[config.mk]
export PLATFORM = ihp-sg13g2
export DESIGN_NAME = seg7_oct_packer_flat
export DESIGN_NICKNAME = d
export VERILOG_FILES = /design/src/rtl/seg7_pkg.sv /design/src/rtl/seg7_oct_packer_if.sv /design/src/rtl/seg7_to_oct.sv /design/src/rtl/seg7_oct_packer.sv /design/src/flat_wrapper.sv
export SDC_FILE = /design/constraint.sdc
export NUM_CORES = 1
export LEC_CHECK = 0
export BUFFER_PORTS_ARGS = -buffer_cell sg13g2_buf_2
export CAP_MARGIN = 20
export CORE_ASPECT_RATIO = 1.25
export CORE_MARGIN = 20
export CORE_UTILIZATION = 59
export DETAILED_ROUTE_END_ITERATION = 10
export PLACE_DENSITY = 0.86
export RECOVER_POWER = 50
export SYNTH_ARGS = -nofsm -noshare
export SYNTH_HDL_FRONTEND = slang
export SYNTH_SLANG_ARGS = --single-unit
[constraint.sdc]
create_clock -name clk_i -period 2.4 [get_ports clk_i]
set_input_delay 0 -clock clk_i [delete_from_list [all_inputs] [get_ports clk_i]]
set_output_delay 0 -clock clk_i [all_outputs]
set_load 0.01 [all_outputs]
[src/rtl/seg7_pkg.sv]
// Shared segment-pattern constants, packer state encoding and default digit
// count. Also used by the octal-to-7-segment encoder.
package seg7_pkg;

    localparam int NDIG_DEFAULT = 5;

    // Active-low patterns, bit order gfedcba (bit 6 = g).
    localparam logic [6:0] SEG_0 = 7'b1000000;
    localparam logic [6:0] SEG_1 = 7'b1111001;
    localparam logic [6:0] SEG_2 = 7'b0100100;
    localparam logic [6:0] SEG_3 = 7'b0110000;
    localparam logic [6:0] SEG_4 = 7'b0011001;
    localparam logic [6:0] SEG_5 = 7'b0010010;
    localparam logic [6:0] SEG_6 = 7'b0000010;
    localparam logic [6:0] SEG_7 = 7'b1111000;

    typedef enum logic [0:0] {
        ST_COLLECT = 1'b0,
        ST_FULL    = 1'b1
    } pack_state_t;

    // Encoder direction: octal digit to segment pattern.
    function automatic logic [6:0] oct_to_seg(input logic [2:0] digit);
        logic [6:0] seg;
        case (digit)
            3'd0:    seg = SEG_0;
            3'd1:    seg = SEG_1;
            3'd2:    seg = SEG_2;
            3'd3:    seg = SEG_3;
            3'd4:    seg = SEG_4;
            3'd5:    seg = SEG_5;
            3'd6:    seg = SEG_6;
            3'd7:    seg = SEG_7;
            default: seg = SEG_0;
        endcase
        return seg;
    endfunction

endpackage

[src/rtl/seg7_oct_packer_if.sv]
// Segment-in / packed-word-out handshake bundle for seg7_oct_packer.
interface seg7_oct_packer_if #(
    parameter int NDIG = 5
);
    logic [6:0]        seg_i;
    logic              seg_valid_i;
    logic              seg_ready_o;
    logic [3*NDIG-1:0] word_o;
    logic              word_valid_o;
    logic              word_ready_i;
    logic              err_o;
    logic [7:0]        err_cnt_o;

    // Producer/consumer side (testbench or upstream logic).
    modport master (
        output seg_i, seg_valid_i, word_ready_i,
        input  seg_ready_o, word_o, word_valid_o, err_o, err_cnt_o
    );

    // Packer side.
    modport slave (
        input  seg_i, seg_valid_i, word_ready_i,
        output seg_ready_o, word_o, word_valid_o, err_o, err_cnt_o
    );
endinterface

[src/rtl/seg7_to_oct.sv]
// Combinational decode of an active-low 7-segment pattern to an octal digit.
// Only the eight canonical patterns are legal; anything else flags illegal.
module seg7_to_oct
    import seg7_pkg::*;
(
    input  logic [6:0] seg_i,
    output logic [2:0] digit_o,
    output logic       legal_o
);

    // Exact-match lookup of the eight digit patterns.
    always_comb begin
        digit_o = 3'd0;
        legal_o = 1'b1;
        case (seg_i)
            SEG_0:   digit_o = 3'd0;
            SEG_1:   digit_o = 3'd1;
            SEG_2:   digit_o = 3'd2;
            SEG_3:   digit_o = 3'd3;
            SEG_4:   digit_o = 3'd4;
            SEG_5:   digit_o = 3'd5;
            SEG_6:   digit_o = 3'd6;
            SEG_7:   digit_o = 3'd7;
            default: begin
                digit_o = 3'd0;
                legal_o = 1'b0;
            end
        endcase
    end

endmodule

[src/rtl/seg7_oct_packer.sv]
// Packs NDIG decoded octal digits into one word, first digit in the MS bits.
// Illegal patterns drop the partial word, pulse err_o and bump a saturating
// error counter. Outputs come straight from registers.
module seg7_oct_packer
    import seg7_pkg::*;
#(
    parameter int NDIG = NDIG_DEFAULT
) (
    input  logic               clk_i,
    input  logic               rst_i,
    seg7_oct_packer_if.slave   bus
);

    localparam int W     = 3 * NDIG;
    localparam int CNT_W = $clog2(NDIG + 1);

    pack_state_t      r_state;
    logic [W-1:0]     r_acc;
    logic [CNT_W-1:0] r_cnt;
    logic             r_err;
    logic [7:0]       r_err_cnt;

    pack_state_t      w_state_nxt;
    logic [W-1:0]     w_acc_nxt;
    logic [CNT_W-1:0] w_cnt_nxt;
    logic             w_err_nxt;
    logic [7:0]       w_err_cnt_nxt;

    logic [2:0]       w_digit;
    logic             w_legal;
    logic [CNT_W-1:0] w_cnt_inc;
    logic [W-1:0]     w_acc_shift;

    seg7_to_oct u_dec (
        .seg_i   (bus.seg_i),
        .digit_o (w_digit),
        .legal_o (w_legal)
    );

    assign w_cnt_inc   = r_cnt + CNT_W'(1);
    assign w_acc_shift = (r_acc << 2'd3) | W'(w_digit);

    // Next-state, accumulator, digit count and error bookkeeping.
    always_comb begin
        w_state_nxt   = r_state;
        w_acc_nxt     = r_acc;
        w_cnt_nxt     = r_cnt;
        w_err_nxt     = 1'b0;
        w_err_cnt_nxt = r_err_cnt;
        case (r_state)
            ST_COLLECT: begin
                if (bus.seg_valid_i) begin
                    if (w_legal) begin
                        w_acc_nxt = w_acc_shift;
                        w_cnt_nxt = w_cnt_inc;
                        if (w_cnt_inc == CNT_W'(NDIG)) begin
                            w_state_nxt = ST_FULL;
                        end else begin
                            w_state_nxt = ST_COLLECT;
                        end
                    end else begin
                        // Partial word is dropped on a bad pattern.
                        w_acc_nxt = '0;
                        w_cnt_nxt = '0;
                        w_err_nxt = 1'b1;
                        if (r_err_cnt != 8'hFF) begin
                            w_err_cnt_nxt = r_err_cnt + 8'd1;
                        end else begin
                            w_err_cnt_nxt = r_err_cnt;
                        end
                    end
                end else begin
                    w_state_nxt = ST_COLLECT;
                end
            end
            ST_FULL: begin
                // Inputs are ignored here; word held until consumed.
                if (bus.word_ready_i) begin
                    w_state_nxt = ST_COLLECT;
                    w_acc_nxt   = '0;
                    w_cnt_nxt   = '0;
                end else begin
                    w_state_nxt = ST_FULL;
                end
            end
            default: begin
                w_state_nxt = ST_COLLECT;
                w_acc_nxt   = '0;
                w_cnt_nxt   = '0;
            end
        endcase
    end

    // State and datapath registers with synchronous reset.
    always_ff @(posedge clk_i) begin
        if (rst_i) begin
            r_state   <= ST_COLLECT;
            r_acc     <= '0;
            r_cnt     <= '0;
            r_err     <= 1'b0;
            r_err_cnt <= 8'd0;
        end else begin
            r_state   <= w_state_nxt;
            r_acc     <= w_acc_nxt;
            r_cnt     <= w_cnt_nxt;
            r_err     <= w_err_nxt;
            r_err_cnt <= w_err_cnt_nxt;
        end
    end

    assign bus.seg_ready_o  = (r_state == ST_COLLECT);
    assign bus.word_valid_o = (r_state == ST_FULL);
    assign bus.word_o       = r_acc;
    assign bus.err_o        = r_err;
    assign bus.err_cnt_o    = r_err_cnt;

endmodule

[src/flat_wrapper.sv]
// flat-port wrapper written by rule: the top's interface ports become plain ports
module seg7_oct_packer_flat import seg7_pkg::*;
#(
    parameter int NDIG = NDIG_DEFAULT
)
  (clk_i, rst_i, bus_seg_i, bus_seg_valid_i, bus_word_ready_i, bus_seg_ready_o, bus_word_o, bus_word_valid_o, bus_err_o, bus_err_cnt_o);
  seg7_oct_packer_if #(.NDIG(NDIG)) bus_i ();
  input  logic clk_i;
  input  logic rst_i;
  input wire logic [$bits(bus_i.seg_i)-1:0] bus_seg_i;
  input wire logic [$bits(bus_i.seg_valid_i)-1:0] bus_seg_valid_i;
  input wire logic [$bits(bus_i.word_ready_i)-1:0] bus_word_ready_i;
  output wire logic [$bits(bus_i.seg_ready_o)-1:0] bus_seg_ready_o;
  output wire logic [$bits(bus_i.word_o)-1:0] bus_word_o;
  output wire logic [$bits(bus_i.word_valid_o)-1:0] bus_word_valid_o;
  output wire logic [$bits(bus_i.err_o)-1:0] bus_err_o;
  output wire logic [$bits(bus_i.err_cnt_o)-1:0] bus_err_cnt_o;
  assign bus_i.seg_i = bus_seg_i;
  assign bus_i.seg_valid_i = bus_seg_valid_i;
  assign bus_i.word_ready_i = bus_word_ready_i;
  assign bus_seg_ready_o = bus_i.seg_ready_o;
  assign bus_word_o = bus_i.word_o;
  assign bus_word_valid_o = bus_i.word_valid_o;
  assign bus_err_o = bus_i.err_o;
  assign bus_err_cnt_o = bus_i.err_cnt_o;
  seg7_oct_packer #(.NDIG(NDIG)) u_core (.clk_i(clk_i), .rst_i(rst_i), .bus(bus_i));
endmodule
Word level (Yosys, flattened, before mapping). Index checks and enable logic that the tools add are counted.

Flip-flop bits (word level): 28. Input port bits: 11. Output and inout port bits: 26. Logic and storage cells: 43.

Add/sub/neg operators: 2. Equality and inequality tests: 12. Muxes and demuxes: 16. Bitwise logic cells: 4. Reduce and logical (&&, ||, !) cells: 4.

Operator list (count): $mux W15 (3); $pmux W15 S2 (1); $eq A7 B7 Y1 const B (3); $pmux W3 S7 (1); $or A15 B3 Y15 (1); $eq A7 B5 Y1 const B (2); $eq A7 B6 Y1 const B (2); $mux W3 (3); $add A8 B1 Y8 const B (1); $ne A8 B8 Y1 const B (1); $reduce_or A8 Y1 (1); $eq A7 B2 Y1 const B (1); $mux W1 (6); $pmux W3 S2 (1); $ne A2 B2 Y1 const B (2); $reduce_and A4 Y1 (1); $add A3 B1 Y3 const B (1); $eq A3 B3 Y1 const B (1); $not A1 Y1 (3); $reduce_or A3 Y1 (1); $pmux W1 S2 (1); $reduce_and A2 Y1 (1).

Longest topological paths before layout. Gate-level depths: netlist of run 1.

Depth in word-level cells: 6. Mapped depth: 8. Gate-level depth less buffers: 6.

Modules after synthesis. A second synthesis of run 1 with hierarchy kept.

Cells, all modules: 175. Area, all modules: 2799.5 µm².

By module, submodules not included: seg7_oct_packer (instances 1, cells an instance 147, area each 2525.6 µm²); seg7_to_oct (instances 1, cells an instance 28, area each 273.9 µm²).

Least setup slack after synthesis of run 1. Ideal clock, no wire load.

Kind: flip-flop to flip-flop. Start: register u_core.r_err_cnt[2] (netlist: u_core.bus.err_cnt_o[2]). End: register u_core.r_err_cnt[1] (netlist: u_core.bus.err_cnt_o[1]). Library setup time: 122 ps. Data arrival time: 934 ps. Required time: 2278 ps. Path slack: 1344 ps. Cell stages (with the launch flop): 6. Period minus slack after synthesis: 1056 ps. Cells stage by stage: dfrbpq_1 > and3_1 > nand4_1 > o21ai_1 > or3_1 > mux2_1.

Cells in the longest elaborated chain, start to end: 2.

RTL lines: from (decl) (line seg7_oct_packer.sv:21) `logic [7:0] r_err_cnt;`; from (signal assigned) (line seg7_oct_packer.sv:107) `r_err_cnt <= w_err_cnt_nxt;`; $ne A8 B8 Y1 (line seg7_oct_packer.sv:66) `if (r_err_cnt != 8'hFF) begin`; $reduce_and A4 Y1 (no line).

Every way passes these cells. A chain may end at the register's enable or synchronous reset.

Worst setup path in the final report of run 1.
Start: register u_core.r_state (netlist: u_core.bus.word_valid_o). End: register u_core.r_acc[1] (netlist: u_core.bus.word_o[1]).

Cells in the longest elaborated chain, start to end: 3. Elaborated cells on any way between the ends: 5.

RTL lines: from (decl) (line seg7_oct_packer.sv:17) `pack_state_t r_state;`; from (signal assigned) (line seg7_oct_packer.sv:103) `r_state <= w_state_nxt;`; $not A1 Y1 (line seg7_oct_packer.sv:50) `case (r_state)`; $ne A2 B2 Y1 (no line); $reduce_and A2 Y1 (no line); to (signal assigned) (line seg7_oct_packer.sv:104) `r_acc <= w_acc_nxt;`; to (decl) (line seg7_oct_packer.sv:18) `logic [W-1:0] r_acc;`.

Parallel ways exist; a longest one is shown, timed or not.

==> results of run 1 <==
[synthesized netlist by cell type (2+ instances only)]
cell type | n | area share
a21oi_1 | 15 | 0.047
a21oi_2 | 3 | 0.015
a22oi_1 | 7 | 0.026
and2_1 | 4 | 0.013
and3_1 | 2 | 0.0088
buf_1 | 4 | 0.010
buf_8 | 3 | 0.025
dfrbpq_1 | 28 | 0.48
inv_1 | 9 | 0.017
mux2_1 | 4 | 0.025
nand2_1 | 19 | 0.048
nand3_1 | 19 | 0.060
nand4_1 | 3 | 0.011
nor2_1 | 17 | 0.043
nor2b_1 | 7 | 0.022
nor2b_2 | 2 | 0.0088
nor3_1 | 4 | 0.013
nor4_1 | 3 | 0.011
o21ai_1 | 10 | 0.032
or3_1 | 4 | 0.018
[per-layer routing]
layer	vias up	wire, um	GRT usage
Metal1	763	-	-
Metal2	629	3030	0.180
Metal3	41	2030	0.0846
Metal4	0	245	0.00443
Metal5	-	0	0
[worst min-delay path by stage]
stage	slack (ps)	endpoint	cells past startpoint	startpoint
6_report	50	u_core.bus.word_valid_o	4	bus_word_ready_i
2_1_floorplan	140	u_core.bus.err_cnt_o[7]	2	rst_i
4_1_cts	40	u_core.bus.word_valid_o	4	bus_word_ready_i
5_1_grt	50	u_core.bus.word_valid_o	4	bus_word_ready_i
3_3_place_gp	230	bus_err_o	1	u_core.bus.err_o
3_5_place_dp	250	bus_err_o	1	u_core.bus.err_o
[final cells by class]
type                       instances  area (um^2)  share of cell area
sequential                        28         1370               0.411
multi-input combinational        132         1280               0.385
timing repair buffer              47          357               0.107
tie                               28          203              0.0609
clock buffer                       5         72.6              0.0217
inverter                           9         49.0              0.0147
[power breakdown]
| group | switching, W | internal (W) |
|---|---|---|
| combinational | 0.0000373 | 0.0000189 |
| clock | 0.0000951 | 0.0000772 |
| sequential | 0.00000225 | 0.000633 |
[state kept, by name (all words and copies together), names as in the netlist]
register	count
u_core.bus.word_o	15
u_core.bus.err_o	1
u_core.bus.word_valid_o	1
u_core.bus.err_cnt_o	8
u_core.r_cnt	3
[cells by family (layout without fill, tap and decap cells)]
kind of cell | count (synthesis) | count (layout) | synth area share
AND/OR/NAND/NOR | 91 | 91 | 0.292
AO/OA/AOI/OAI | 36 | 36 | 0.125
flip-flops | 28 | 28 | 0.478
buffers and inverters | 18 | 61 | 0.0727
multiplexers | 4 | 4 | 0.0253
other | 1 | 28 | 0.00253
XOR/XNOR | 1 | 1 | 0.00505
[critical path: stages, from the launching register on]
cell and delay, ps:
dfrbpq_1 270, nor2b_2 120, a21oi_2 130, buf_1 190
buf_1 190, a22oi_1 110, nor2_1 70
[stage by stage]
stage	hold slack, ps	area (um^2)
3_3_place_gp	232	3310
6_report	48.3	3340
2_1_floorplan	136	3070
3_5_place_dp	246	3310
5_1_grt	48.7	3340
4_1_cts	40.6	3390
==> impl_metrics.prom, run 1 <==
# TYPE chip_impl_metric gauge
chip_impl_metric{name="p_leak",unit="nW"} 80.7
chip_impl_metric{name="fmax",unit="MHz"} 833
chip_impl_metric{name="h-tree-depth",unit=""} 2
chip_impl_metric{name="cp_data_arrival_time",unit="ps"} 1270
chip_impl_metric{name="synth.avg_cell_area",unit="um^2"} 16.0
chip_impl_metric{name="die_height",unit="um"} 118
chip_impl_info{name="final_common_cell",value="buf_1"} 1
chip_impl_metric{name="worst_clock_skew",unit="ps"} 3.16
chip_impl_metric{name="regToRegSetupSlack",unit="ps"} 1200
chip_impl_metric{name="die_w",unit="um"} 102
chip_impl_metric{name="grt-ovfl-total",unit=""} 0
chip_impl_info{name="cts_root_buffer",value="buf_4"} 1
chip_impl_metric{name="totalNegativeSetupSlack",unit="ps"} 0
chip_impl_metric{name="slew-limit-headroom",unit=""} 0.900
chip_impl_metric{name="detail_route.iter0.violations",unit=""} 89
chip_impl_metric{name="finalCriticalPeriod",unit="ps"} 1200
chip_impl_metric{name="cell_area_synth",unit="um^2"} 2870
chip_impl_metric{name="floorplan.initialDensity",unit=""} 0.646
chip_impl_info{name="critPathLaunch",value="u_core.bus.word_valid_o"} 1
chip_impl_metric{name="cts_made_buffers",unit=""} 5
chip_impl_metric{name="tap-cell-count",unit=""} 0
chip_impl_metric{name="postCtsSetupRepairBufs",unit=""} 0
chip_impl_metric{name="synth.yosys.warnings",unit=""} 1
chip_impl_metric{name="ant_nets",unit=""} 0
chip_impl_metric{name="avgRoutedWirePerCell",unit="um"} 21.3
chip_impl_metric{name="final_cells",unit=""} 249
chip_impl_info{name="critical_path.endpoint",value="u_core.bus.word_o[1]"} 1
chip_impl_info{name="crit_path_start_kind",value="flip-flop"} 1
chip_impl_info{name="kind_of_end_point_of_the_critical_path",value="flip-flop"} 1
chip_impl_metric{name="antenna_cells",unit=""} 0
chip_impl_metric{name="number_of_unique_standard_cell_types_used_by_synthesis",unit=""} 32
chip_impl_info{name="regToRegEndpoint",value="u_core.bus.word_o[1]"} 1
chip_impl_metric{name="max-clock-path-buffers",unit=""} 2
chip_impl_metric{name="synthCells",unit=""} 179
chip_impl_metric{name="worst_r2r_path_depth",unit=""} 6
chip_impl_metric{name="grt_start_max_net_pins",unit=""} 9
chip_impl_metric{name="clock_pin_slew_worst_setup_and_hold_paths",unit="ps"} 50
chip_impl_metric{name="antenna_violations_before_repair",unit=""} 0
chip_impl_metric{name="placementRows",unit=""} 19
chip_impl_metric{name="power.density",unit="nW/um^2"} 259
chip_impl_metric{name="final_max_slew_viol_count",unit=""} 0
chip_impl_metric{name="setup_ws",unit="ps"} 1200
chip_impl_info{name="synth_ff_type",value="dfrbpq_1"} 1
chip_impl_metric{name="cts_num_sinks",unit=""} 28
chip_impl_metric{name="remaining_drc_errors",unit=""} 0
chip_impl_info{name="hold_path_class",value="input pin to flip-flop"} 1
chip_impl_metric{name="clkLatencyLatePin",unit="ps"} 190
chip_impl_metric{name="worst-endpoint-required",unit="ps"} 2470
chip_impl_metric{name="die_area",unit="um^2"} 12100
chip_impl_metric{name="finalWirelength",unit="um"} 5310
chip_impl_metric{name="global_route_wire_length_before_repair",unit="um"} 8760
chip_impl_metric{name="layout.filler_cells",unit=""} 227
chip_impl_metric{name="timing_worst_slew_pin_value",unit="ps"} 251
chip_impl_info{name="most-common-layout-cells",value="38 x buf_1, 28 x dfrbpq_1, 28 x tiehi, 19 x nand2_1, 19 x nand3_1"} 1
chip_impl_metric{name="dp.cells",unit=""} 244
chip_impl_metric{name="number_of_max_fanout_violations_in_the_final_report",unit=""} 0
chip_impl_metric{name="globalplace.congestion",unit=""} 0.542
chip_impl_metric{name="timing.max_cap.violations",unit=""} 0
chip_impl_metric{name="finalHoldViolations",unit=""} 0
chip_impl_metric{name="dp_worst_slack",unit="ps"} 1120
chip_impl_metric{name="cts_hold_buffers",unit=""} 0
chip_impl_metric{name="final_min_period_over_clock_period",unit=""} 0.500
chip_impl_metric{name="fin_util",unit=""} 0.751
chip_impl_metric{name="drt-vias-per-instance",unit=""} 5.76
chip_impl_info{name="unrepaired_setup_endpoints_after_global_routing",value="false"} 1
chip_impl_metric{name="design.final.nets",unit=""} 262
chip_impl_metric{name="coreArea",unit="um^2"} 4450
chip_impl_metric{name="ys_seq_elements",unit=""} 28
chip_impl_metric{name="vias",unit=""} 1433
chip_impl_info{name="outcome",value="finished clean"} 1
chip_impl_metric{name="cts_resized",unit=""} 0
chip_impl_metric{name="total_chip_power",unit="W"} 0.000864
chip_impl_metric{name="finalSetupViolations",unit=""} 0
chip_impl_metric{name="drt_pass1_iterations",unit=""} 4
chip_impl_info{name="timing_worst_setup_path_type",value="flip-flop to flip-flop"} 1
chip_impl_metric{name="grt_usage",unit=""} 0.0637
chip_impl_metric{name="numPortBuffers",unit=""} 36
chip_impl_info{name="tritoncts",value="done"} 1
chip_impl_metric{name="synth-seq-area-share",unit=""} 0.478
chip_impl_metric{name="share_of_post_route_cells_with_drive_strength_above_1",unit=""} 0.0884
chip_impl_metric{name="design.portCount",unit=""} 37
chip_impl_info{name="regToRegStartpoint",value="u_core.bus.word_valid_o"} 1
chip_impl_metric{name="vdd_ir_drop_max",unit="mV"} 3.28
chip_impl_metric{name="detailed_place_hpwl",unit="um"} 4360
chip_impl_metric{name="worst-path-max-fanout",unit=""} 8
chip_impl_metric{name="number_of_global_route_vias_before_repair",unit=""} 1407
chip_impl_metric{name="layout-area-overhead-vs-synth",unit="%"} 16.2
Power figures use the tool's default switching activity.
==> inputs of run 2 (changes only) <==
--- a/config.mk
+++ b/config.mk
@@ -5,13 +5,14 @@
 export SDC_FILE = /design/constraint.sdc
 export NUM_CORES = 1
 export LEC_CHECK = 0
+export ABC_AREA = 1
 export BUFFER_PORTS_ARGS = -buffer_cell sg13g2_buf_2
 export CAP_MARGIN = 20
 export CORE_ASPECT_RATIO = 1.25
 export CORE_MARGIN = 20
-export CORE_UTILIZATION = 59
+export CORE_UTILIZATION = 54
 export DETAILED_ROUTE_END_ITERATION = 10
-export PLACE_DENSITY = 0.86
+export PLACE_DENSITY = 0.79
 export RECOVER_POWER = 50
 export SYNTH_ARGS = -nofsm -noshare
 export SYNTH_HDL_FRONTEND = slang
==> constraint.sdc (replaced) <==
create_clock -name clk_i -period 1.2 [get_ports clk_i]
set_input_delay 0 -clock clk_i [delete_from_list [all_inputs] [get_ports clk_i]]
set_output_delay 0 -clock clk_i [all_outputs]
set_load 0.01 [all_outputs]
==> run 2 against run 1 <==
Utilization down 3.8 points; critical path type unchanged; setup slack got worse by 1100 ps; clock skew about the same; highest routed layer unchanged; synthesized cell count is 8.9% higher; synthesized area decreased by 2.8%; clock power grew 99%; total power increased by 100%; final cell count rose by 11%; sequential share of layout area decreased by 1.2 points.
==> impl_metrics.prom, run 2 <==
# TYPE chip_impl_metric gauge
chip_impl_metric{name="synth-seq-area-share",unit=""} 0.492
chip_impl_metric{name="cts_num_sinks",unit=""} 28
chip_impl_metric{name="delay_of_the_slowest_critical_path_stage",unit="ps"} 230
chip_impl_metric{name="regToRegSetupSlack",unit="ps"} 50
chip_impl_metric{name="clock_pin_slew_worst_setup_and_hold_paths",unit="ps"} 50
chip_impl_info{name="outcome",value="finished clean"} 1
chip_impl_metric{name="design.portCount",unit=""} 37
chip_impl_metric{name="timing.max_cap.violations",unit=""} 0
chip_impl_metric{name="vias",unit=""} 1424
chip_impl_metric{name="yosys.area.top_type_share",unit=""} 0.492
chip_impl_metric{name="finalCriticalPeriod",unit="ps"} 1150
chip_impl_metric{name="final_min_period_over_clock_period",unit=""} 0.955
chip_impl_metric{name="fin_util",unit=""} 0.712
chip_impl_metric{name="global_route_wire_length_before_repair",unit="um"} 8400
chip_impl_info{name="crit_path_start_kind",value="flip-flop"} 1
chip_impl_metric{name="tap-cell-count",unit=""} 0
chip_impl_metric{name="cell_area_synth",unit="um^2"} 2790
chip_impl_info{name="cpMaxStageDelayCell",value="dfrbpq_1"} 1
chip_impl_info{name="worstPathCellList",value="nand2_2, nor2b_2, nand2_2, nor2b_2, nand3_1, nand3_1, nand2_1, a21oi_1"} 1
chip_impl_info{name="final_common_cell",value="buf_1"} 1
chip_impl_info{name="most-common-layout-cells",value="42 x buf_1, 38 x nand2_1, 28 x dfrbpq_1, 28 x tiehi, 26 x a21oi_1"} 1
chip_impl_info{name="hold_path_class",value="input pin to flip-flop"} 1
chip_impl_metric{name="number_of_unique_standard_cell_types_used_by_synthesis",unit=""} 25
chip_impl_metric{name="drt-vias-per-instance",unit=""} 5.16
chip_impl_metric{name="grt-ovfl-total",unit=""} 0
chip_impl_metric{name="largest_register_ffs",unit=""} 15
chip_impl_info{name="dominant_cell_type_by_area_after_synthesis",value="dfrbpq_1"} 1
chip_impl_info{name="kind_of_end_point_of_the_critical_path",value="flip-flop"} 1
chip_impl_metric{name="avgRoutedWirePerCell",unit="um"} 18.9
chip_impl_info{name="cts_root_buffer",value="buf_4"} 1
chip_impl_metric{name="floorplan.initialDensity",unit=""} 0.578
chip_impl_info{name="top_layer",value="Metal4"} 1
chip_impl_metric{name="timing.hold.ws",unit="ps"} 22.2
chip_impl_metric{name="synth.avg_cell_area",unit="um^2"} 14.3
chip_impl_metric{name="antenna_cells",unit=""} 0
chip_impl_metric{name="final_max_slew_viol_count",unit=""} 0
chip_impl_metric{name="detail_route.iter0.violations",unit=""} 81
chip_impl_metric{name="grt_usage",unit=""} 0.0607
chip_impl_metric{name="cts_made_buffers",unit=""} 5
chip_impl_metric{name="design.final.nets",unit=""} 289
chip_impl_metric{name="number_of_max_fanout_violations_in_the_final_report",unit=""} 0
chip_impl_metric{name="share_of_post_route_cells_with_drive_strength_above_1",unit=""} 0.120
chip_impl_metric{name="die_w",unit="um"} 104
chip_impl_info{name="synth_ff_type",value="dfrbpq_1"} 1
chip_impl_metric{name="finalWirelength",unit="um"} 5220
chip_impl_metric{name="wl_metal4",unit="um"} 75
chip_impl_metric{name="max-clock-path-buffers",unit=""} 2
chip_impl_metric{name="placementRows",unit=""} 20
chip_impl_metric{name="clkLatencyLatePin",unit="ps"} 200
chip_impl_metric{name="h-tree-depth",unit=""} 2
chip_impl_metric{name="vdd_ir_drop_max",unit="mV"} 9.69
chip_impl_metric{name="grt_start_max_net_pins",unit=""} 9
chip_impl_metric{name="wl_metal2",unit="um"} 3090
chip_impl_info{name="timing_worst_setup_path_type",value="flip-flop to flip-flop"} 1
chip_impl_metric{name="coreArea",unit="um^2"} 4830
chip_impl_metric{name="cp_data_arrival_time",unit="ps"} 1220
chip_impl_metric{name="slew-limit-headroom",unit=""} 0.881
chip_impl_metric{name="worst_r2r_path_depth",unit=""} 8
chip_impl_metric{name="total_chip_power",unit="W"} 0.00174
chip_impl_info{name="regToRegEndpoint",value="u_core.bus.err_cnt_o[4]"} 1
chip_impl_metric{name="globalplace.congestion",unit=""} 0.520
chip_impl_metric{name="layout-area-overhead-vs-synth",unit="%"} 23.2
chip_impl_metric{name="worst_clock_skew",unit="ps"} 3.19
chip_impl_metric{name="p_leak",unit="nW"} 92.4
chip_impl_metric{name="worst-endpoint-required",unit="ps"} 1280
chip_impl_info{name="worstHoldStart",value="bus_word_ready_i"} 1
chip_impl_metric{name="ys_seq_elements",unit=""} 28
chip_impl_metric{name="synth.yosys.warnings",unit=""} 1
chip_impl_metric{name="synthCells",unit=""} 195
chip_impl_metric{name="die_area",unit="um^2"} 12600
chip_impl_metric{name="totalNegativeSetupSlack",unit="ps"} 0
chip_impl_metric{name="timing_worst_slew_pin_value",unit="ps"} 298
chip_impl_metric{name="finalHoldViolations",unit=""} 0
chip_impl_info{name="yosys.cell_count.top_type",value="nand2_1"} 1
chip_impl_metric{name="antenna_violations_before_repair",unit=""} 0
chip_impl_metric{name="fmax",unit="MHz"} 872
chip_impl_metric{name="drt_pass1_iterations",unit=""} 4
chip_impl_metric{name="route.metal3.wl",unit="um"} 2060
chip_impl_metric{name="detailed_place_hpwl",unit="um"} 4090
chip_impl_metric{name="whs_path_depth",unit=""} 3
chip_impl_metric{name="remaining_drc_errors",unit=""} 0
chip_impl_info{name="synth_area_leaders",value="dfrbpq_1 49%, nand2_1 9.9%, a21oi_1 8.5%"} 1
chip_impl_metric{name="numPortBuffers",unit=""} 36
chip_impl_metric{name="die_height",unit="um"} 120
chip_impl_info{name="tritoncts",value="done"} 1
chip_impl_info{name="synthTopCellsByCount",value="38 x nand2_1, 28 x dfrbpq_1, 26 x a21oi_1, 24 x nor2_1, 23 x nand3_1"} 1
chip_impl_metric{name="number_of_global_route_vias_before_repair",unit=""} 1408
chip_impl_metric{name="finalSetupViolations",unit=""} 0
chip_impl_info{name="worstHoldEndpoint",value="u_core.bus.word_valid_o"} 1
chip_impl_metric{name="worst-path-max-fanout",unit=""} 4
chip_impl_metric{name="ant_nets",unit=""} 0
chip_impl_info{name="regToRegStartpoint",value="u_core.bus.err_cnt_o[1]"} 1
chip_impl_metric{name="power.density",unit="nW/um^2"} 507
## run 2: changes by cell type after synthesis, sizes merged, moves of 4 or more
cell   delta
a21oi     +8
a22oi     -7
inv       +8
mux2      -4
nand2    +23
nand3     +4
nor2     +12
nor2b     -6
o21ai     -7
or3       -5
## run 2: timing repair
item | in CTS | in global routing
endpoints found under the hold margin | 1 | 0
gates resized for setup | 0 | 2
hold buffers | 1 | 0
setup buffers | 0 | 2
endpoints found under the setup margin | 0 | 12
## run 2: metrics by stage
step                      cell area, um^2  instances  setup slack [ps]
after floorplan                      2990        222               150
final                                3440        276              53.6
after global routing                 3440        276             -27.1
after detailed placement             3390        268              29.6
after global placement               3370        266               127
after CTS                            3470        274              81.0
## run 2: final cells by class
cell class                      instances  area [um^2]
Fill cell                             276         1390
Sequential cell                        28         1370
Multi-Input combinational cell        142         1240
Timing Repair Buffer                   56          454
Tie cell                               28          203
Inverter                               17         99.8
Clock buffer                            5         72.6
## run 2: logic make-up after synthesis
group | count (synthesis) | synth area share
other cells | 1 | 0.00260
flops | 28 | 0.492
buf+inv | 24 | 0.0598
compound gates | 30 | 0.0988
simple gates | 107 | 0.321
xor+xnor | 5 | 0.0260
## run 2: routing by layer
metal / vias up / GRT usage
Metal1: 791 / -
Metal5: - / 0
Metal2: 615 / 0.169
Metal3: 18 / 0.0857
Metal4: 0 / 0
## run 2: how the worst max path moves through the flow
stage                             from                      end  slack, ps  cells past startpoint
2_1_floorplan  u_core.bus.err_cnt_o[0]  u_core.bus.err_cnt_o[0]        150                      9
3_3_place_gp   u_core.bus.word_valid_o     u_core.bus.word_o[5]        130                      6
3_5_place_dp              bus_seg_i[3]     u_core.bus.word_o[5]         30                     13
4_1_cts        u_core.bus.word_valid_o     u_core.bus.word_o[9]         80                      6
5_1_grt        u_core.bus.err_cnt_o[1]  u_core.bus.err_cnt_o[4]        -30                      8
6_report       u_core.bus.err_cnt_o[1]  u_core.bus.err_cnt_o[4]         50                      8
## run 2: critical path: cells and delay by family (launching register included)
family,cells,cell delay [ps]
compound gates,1,70
simple gates,7,720
flops,1,230
## run 2: power breakdown
| group | total (W) | switching (W) | internal [W] |
|---|---|---|---|
| clock network | 0.000343 | 0.000189 | 0.000154 |
| logic | 0.000123 | 0.0000781 | 0.0000445 |
| registers | 0.00128 | 0.00000622 | 0.00127 |
==> inputs of run 3 (changes only) <==
--- a/config.mk
+++ b/config.mk
@@ -9,10 +9,9 @@
 export BUFFER_PORTS_ARGS = -buffer_cell sg13g2_buf_2
 export CAP_MARGIN = 20
 export CORE_ASPECT_RATIO = 1.25
-export CORE_MARGIN = 20
 export CORE_UTILIZATION = 54
 export DETAILED_ROUTE_END_ITERATION = 10
-export PLACE_DENSITY = 0.79
+export PLACE_DENSITY = 0.78
 export RECOVER_POWER = 50
 export SYNTH_ARGS = -nofsm -noshare
 export SYNTH_HDL_FRONTEND = slang
==> run 3 against run 2 <==
Routed wire length down 8.1%; global-route usage up 0.097 points; maximum frequency up 7.4%; sequential cell count unchanged; combinational power down 7%; sequential power about the same; worst hold slack worse by 7.4 ps; clock power about the same; cell area down 1.8%; non-clock buffer count down 8; critical endpoint is now u_core.bus.err_cnt_o[0]; highest routed layer unchanged.
==> impl_metrics.prom, run 3 (synthesis results as in run 2) <==
# TYPE chip_impl_metric gauge
chip_impl_metric{name="grt_start_max_net_pins",unit=""} 9
chip_impl_info{name="unrepaired_setup_endpoints_after_global_routing",value="false"} 1
chip_impl_metric{name="finalCriticalPeriod",unit="ps"} 1070
chip_impl_metric{name="number_of_max_fanout_violations_in_the_final_report",unit=""} 0
chip_impl_metric{name="grt_usage",unit=""} 0.0617
chip_impl_metric{name="tap-cell-count",unit=""} 0
chip_impl_info{name="tritoncts",value="done"} 1
chip_impl_info{name="crit_path_start_kind",value="flip-flop"} 1
chip_impl_metric{name="cts_num_sinks",unit=""} 28
chip_impl_metric{name="dp.cells",unit=""} 262
chip_impl_metric{name="die_area",unit="um^2"} 11500
chip_impl_metric{name="total_chip_power",unit="W"} 0.00174
chip_impl_metric{name="antenna_violations_before_repair",unit=""} 0
chip_impl_metric{name="layout-area-overhead-vs-synth",unit="%"} 20.9
chip_impl_metric{name="layout.filler_cells",unit=""} 297
chip_impl_metric{name="avgRoutedWirePerCell",unit="um"} 17.9
chip_impl_metric{name="regToRegSetupSlack",unit="ps"} 130
chip_impl_metric{name="die_height",unit="um"} 115
chip_impl_info{name="worstHoldEndpoint",value="u_core.bus.word_valid_o"} 1
chip_impl_metric{name="global_route_wire_length_before_repair",unit="um"} 7990
chip_impl_metric{name="die_w",unit="um"} 99.3
chip_impl_info{name="most-common-layout-cells",value="38 x nand2_1, 32 x buf_1, 28 x dfrbpq_1, 28 x tiehi, 26 x a21oi_1"} 1
chip_impl_metric{name="placementRows",unit=""} 20
chip_impl_metric{name="drt-vias-per-instance",unit=""} 5.21
chip_impl_metric{name="detail_route.iter0.violations",unit=""} 85
chip_impl_metric{name="max-clock-path-buffers",unit=""} 2
chip_impl_metric{name="timing.max_cap.violations",unit=""} 0
chip_impl_metric{name="clkLatencyLatePin",unit="ps"} 200
chip_impl_metric{name="finalSetupViolations",unit=""} 0
chip_impl_info{name="cts_root_buffer",value="buf_4"} 1
chip_impl_metric{name="timing_worst_slew_pin_value",unit="ps"} 213
chip_impl_metric{name="grt-ovfl-total",unit=""} 0
chip_impl_info{name="outcome",value="finished clean"} 1
chip_impl_metric{name="globalplace.congestion",unit=""} 0.489
chip_impl_metric{name="finalHoldViolations",unit=""} 0
chip_impl_metric{name="final_min_period_over_clock_period",unit=""} 0.889
chip_impl_metric{name="worst_r2r_path_depth",unit=""} 9
chip_impl_metric{name="multi_input_comb_area",unit="um^2"} 1240
chip_impl_metric{name="p_leak",unit="nW"} 93.5
chip_impl_info{name="hold_path_class",value="input pin to flip-flop"} 1
chip_impl_metric{name="worst_clock_skew",unit="ps"} 4.14
chip_impl_metric{name="postCtsSetupRepairBufs",unit=""} 0
chip_impl_metric{name="numPortBuffers",unit=""} 36
chip_impl_metric{name="coreArea",unit="um^2"} 4830
chip_impl_info{name="critPathLaunch",value="u_core.bus.err_cnt_o[0]"} 1
chip_impl_metric{name="clock_pin_slew_worst_setup_and_hold_paths",unit="ps"} 50
chip_impl_metric{name="share_of_post_route_cells_with_drive_strength_above_1",unit=""} 0.131
chip_impl_metric{name="cp_data_arrival_time",unit="ps"} 1150
chip_impl_metric{name="design.final.nets",unit=""} 281
chip_impl_metric{name="slew-limit-headroom",unit=""} 0.915
chip_impl_metric{name="placed_cell_area",unit="um^2"} 3330
chip_impl_metric{name="floorplan.initialDensity",unit=""} 0.578
chip_impl_info{name="final_common_cell",value="nand2_1"} 1
chip_impl_metric{name="final_max_slew_viol_count",unit=""} 0
chip_impl_metric{name="ant_nets",unit=""} 0
chip_impl_metric{name="final_cells",unit=""} 268
chip_impl_info{name="worstHoldStart",value="bus_word_ready_i"} 1
chip_impl_metric{name="totalNegativeSetupSlack",unit="ps"} 0
chip_impl_metric{name="wl_metal4",unit="um"} 102
chip_impl_metric{name="fmax",unit="MHz"} 937
chip_impl_info{name="timing_worst_setup_path_type",value="flip-flop to flip-flop"} 1
chip_impl_metric{name="route.metal3.wl",unit="um"} 2000
chip_impl_metric{name="post-route-cell-area",unit="um^2"} 3370
chip_impl_metric{name="whs_path_depth",unit=""} 3
chip_impl_metric{name="vdd_ir_drop_max",unit="mV"} 4.43
chip_impl_metric{name="worst-path-max-fanout",unit=""} 5
chip_impl_metric{name="regArea",unit="um^2"} 1370
chip_impl_metric{name="number_of_global_route_vias_before_repair",unit=""} 1349
chip_impl_info{name="regToRegStartpoint",value="u_core.bus.err_cnt_o[0]"} 1
chip_impl_metric{name="vias",unit=""} 1396
chip_impl_metric{name="design.portCount",unit=""} 37
chip_impl_metric{name="worst-endpoint-required",unit="ps"} 1280
chip_impl_info{name="regToRegEndpoint",value="u_core.bus.err_cnt_o[0]"} 1
chip_impl_metric{name="detailed_place_hpwl",unit="um"} 3880
chip_impl_metric{name="drt_pass1_iterations",unit=""} 4
chip_impl_metric{name="wl_metal2",unit="um"} 2690
chip_impl_metric{name="largest_register_ffs",unit=""} 15
chip_impl_metric{name="cts_made_buffers",unit=""} 5
chip_impl_metric{name="finalWirelength",unit="um"} 4800
chip_impl_metric{name="remaining_drc_errors",unit=""} 0
chip_impl_metric{name="power.density",unit="nW/um^2"} 515
chip_impl_metric{name="h-tree-depth",unit=""} 2
chip_impl_metric{name="antenna_cells",unit=""} 0
chip_impl_info{name="kind_of_end_point_of_the_critical_path",value="flip-flop"} 1
==> run 3: changes by cell type in the layout (fill, tap and decap cells not counted), sizes merged <==
cell | before | now
buf | 60 | 52
==> run 3: repair_timing <==
| item | in CTS | in global routing |
|---|---|---|
| hold buffers | 1 | 0 |
| setup endpoints to repair | 0 | 2 |
| resized for setup | 0 | 1 |
| endpoints found under the hold margin | 4 | 0 |
==> run 3: how the worst max path moves through the flow <==
stage | to | depth (start not counted)
final | u_core.bus.err_cnt_o[0] | 9
after global routing | u_core.bus.word_o[1] | 7
after CTS | u_core.bus.word_o[4] | 6
after detailed placement | u_core.bus.word_o[4] | 6
after global placement | u_core.bus.err_cnt_o[0] | 12
after floorplan | u_core.bus.err_cnt_o[0] | 9
==> run 3: final cells by class <==
cell class              count  share of cell area
repair buffers             48               0.114
tie cells                  28              0.0602
multi-input cells         142               0.369
flip-flops and latches     28               0.406
inverters                  17              0.0290
clock buffers               5              0.0215
==> run 3: where the power goes <==
group | internal [W] | switching, W
sequential | 0.00127 | 0.00000780
combinational | 0.0000408 | 0.0000741
clock | 0.000154 | 0.000190
==> run 3: worst max-delay path, stage by stage, from the launching register on <==
cell and delay [ps]:
dfrbpq_1 240, nand2_2 80, nor2b_2 80, nand2_2 70, nor2b_2 70, nand3_1 100
buf_1 130, nand2_1 50, o21ai_1 80, nor2_1 60
==> run 3: metrics by stage <==
stage | hold WS, ps | worst slack [ps] | utilization
5_1_grt | 2.49 | 4.12 | 0.699
2_1_floorplan | 140 | 150 | -
3_5_place_dp | 173 | 144 | 0.690
4_1_cts | 4.65 | 123 | 0.709
6_report | 14.8 | 133 | 0.699
3_3_place_gp | 172 | 153 | 0.690
==> run 3: metal layers <==
metal | part of all wire | GRT usage
Metal5 | 0 | 0
Metal4 | 0.021 | 0
Metal3 | 0.42 | 0.0953
Metal2 | 0.56 | 0.157
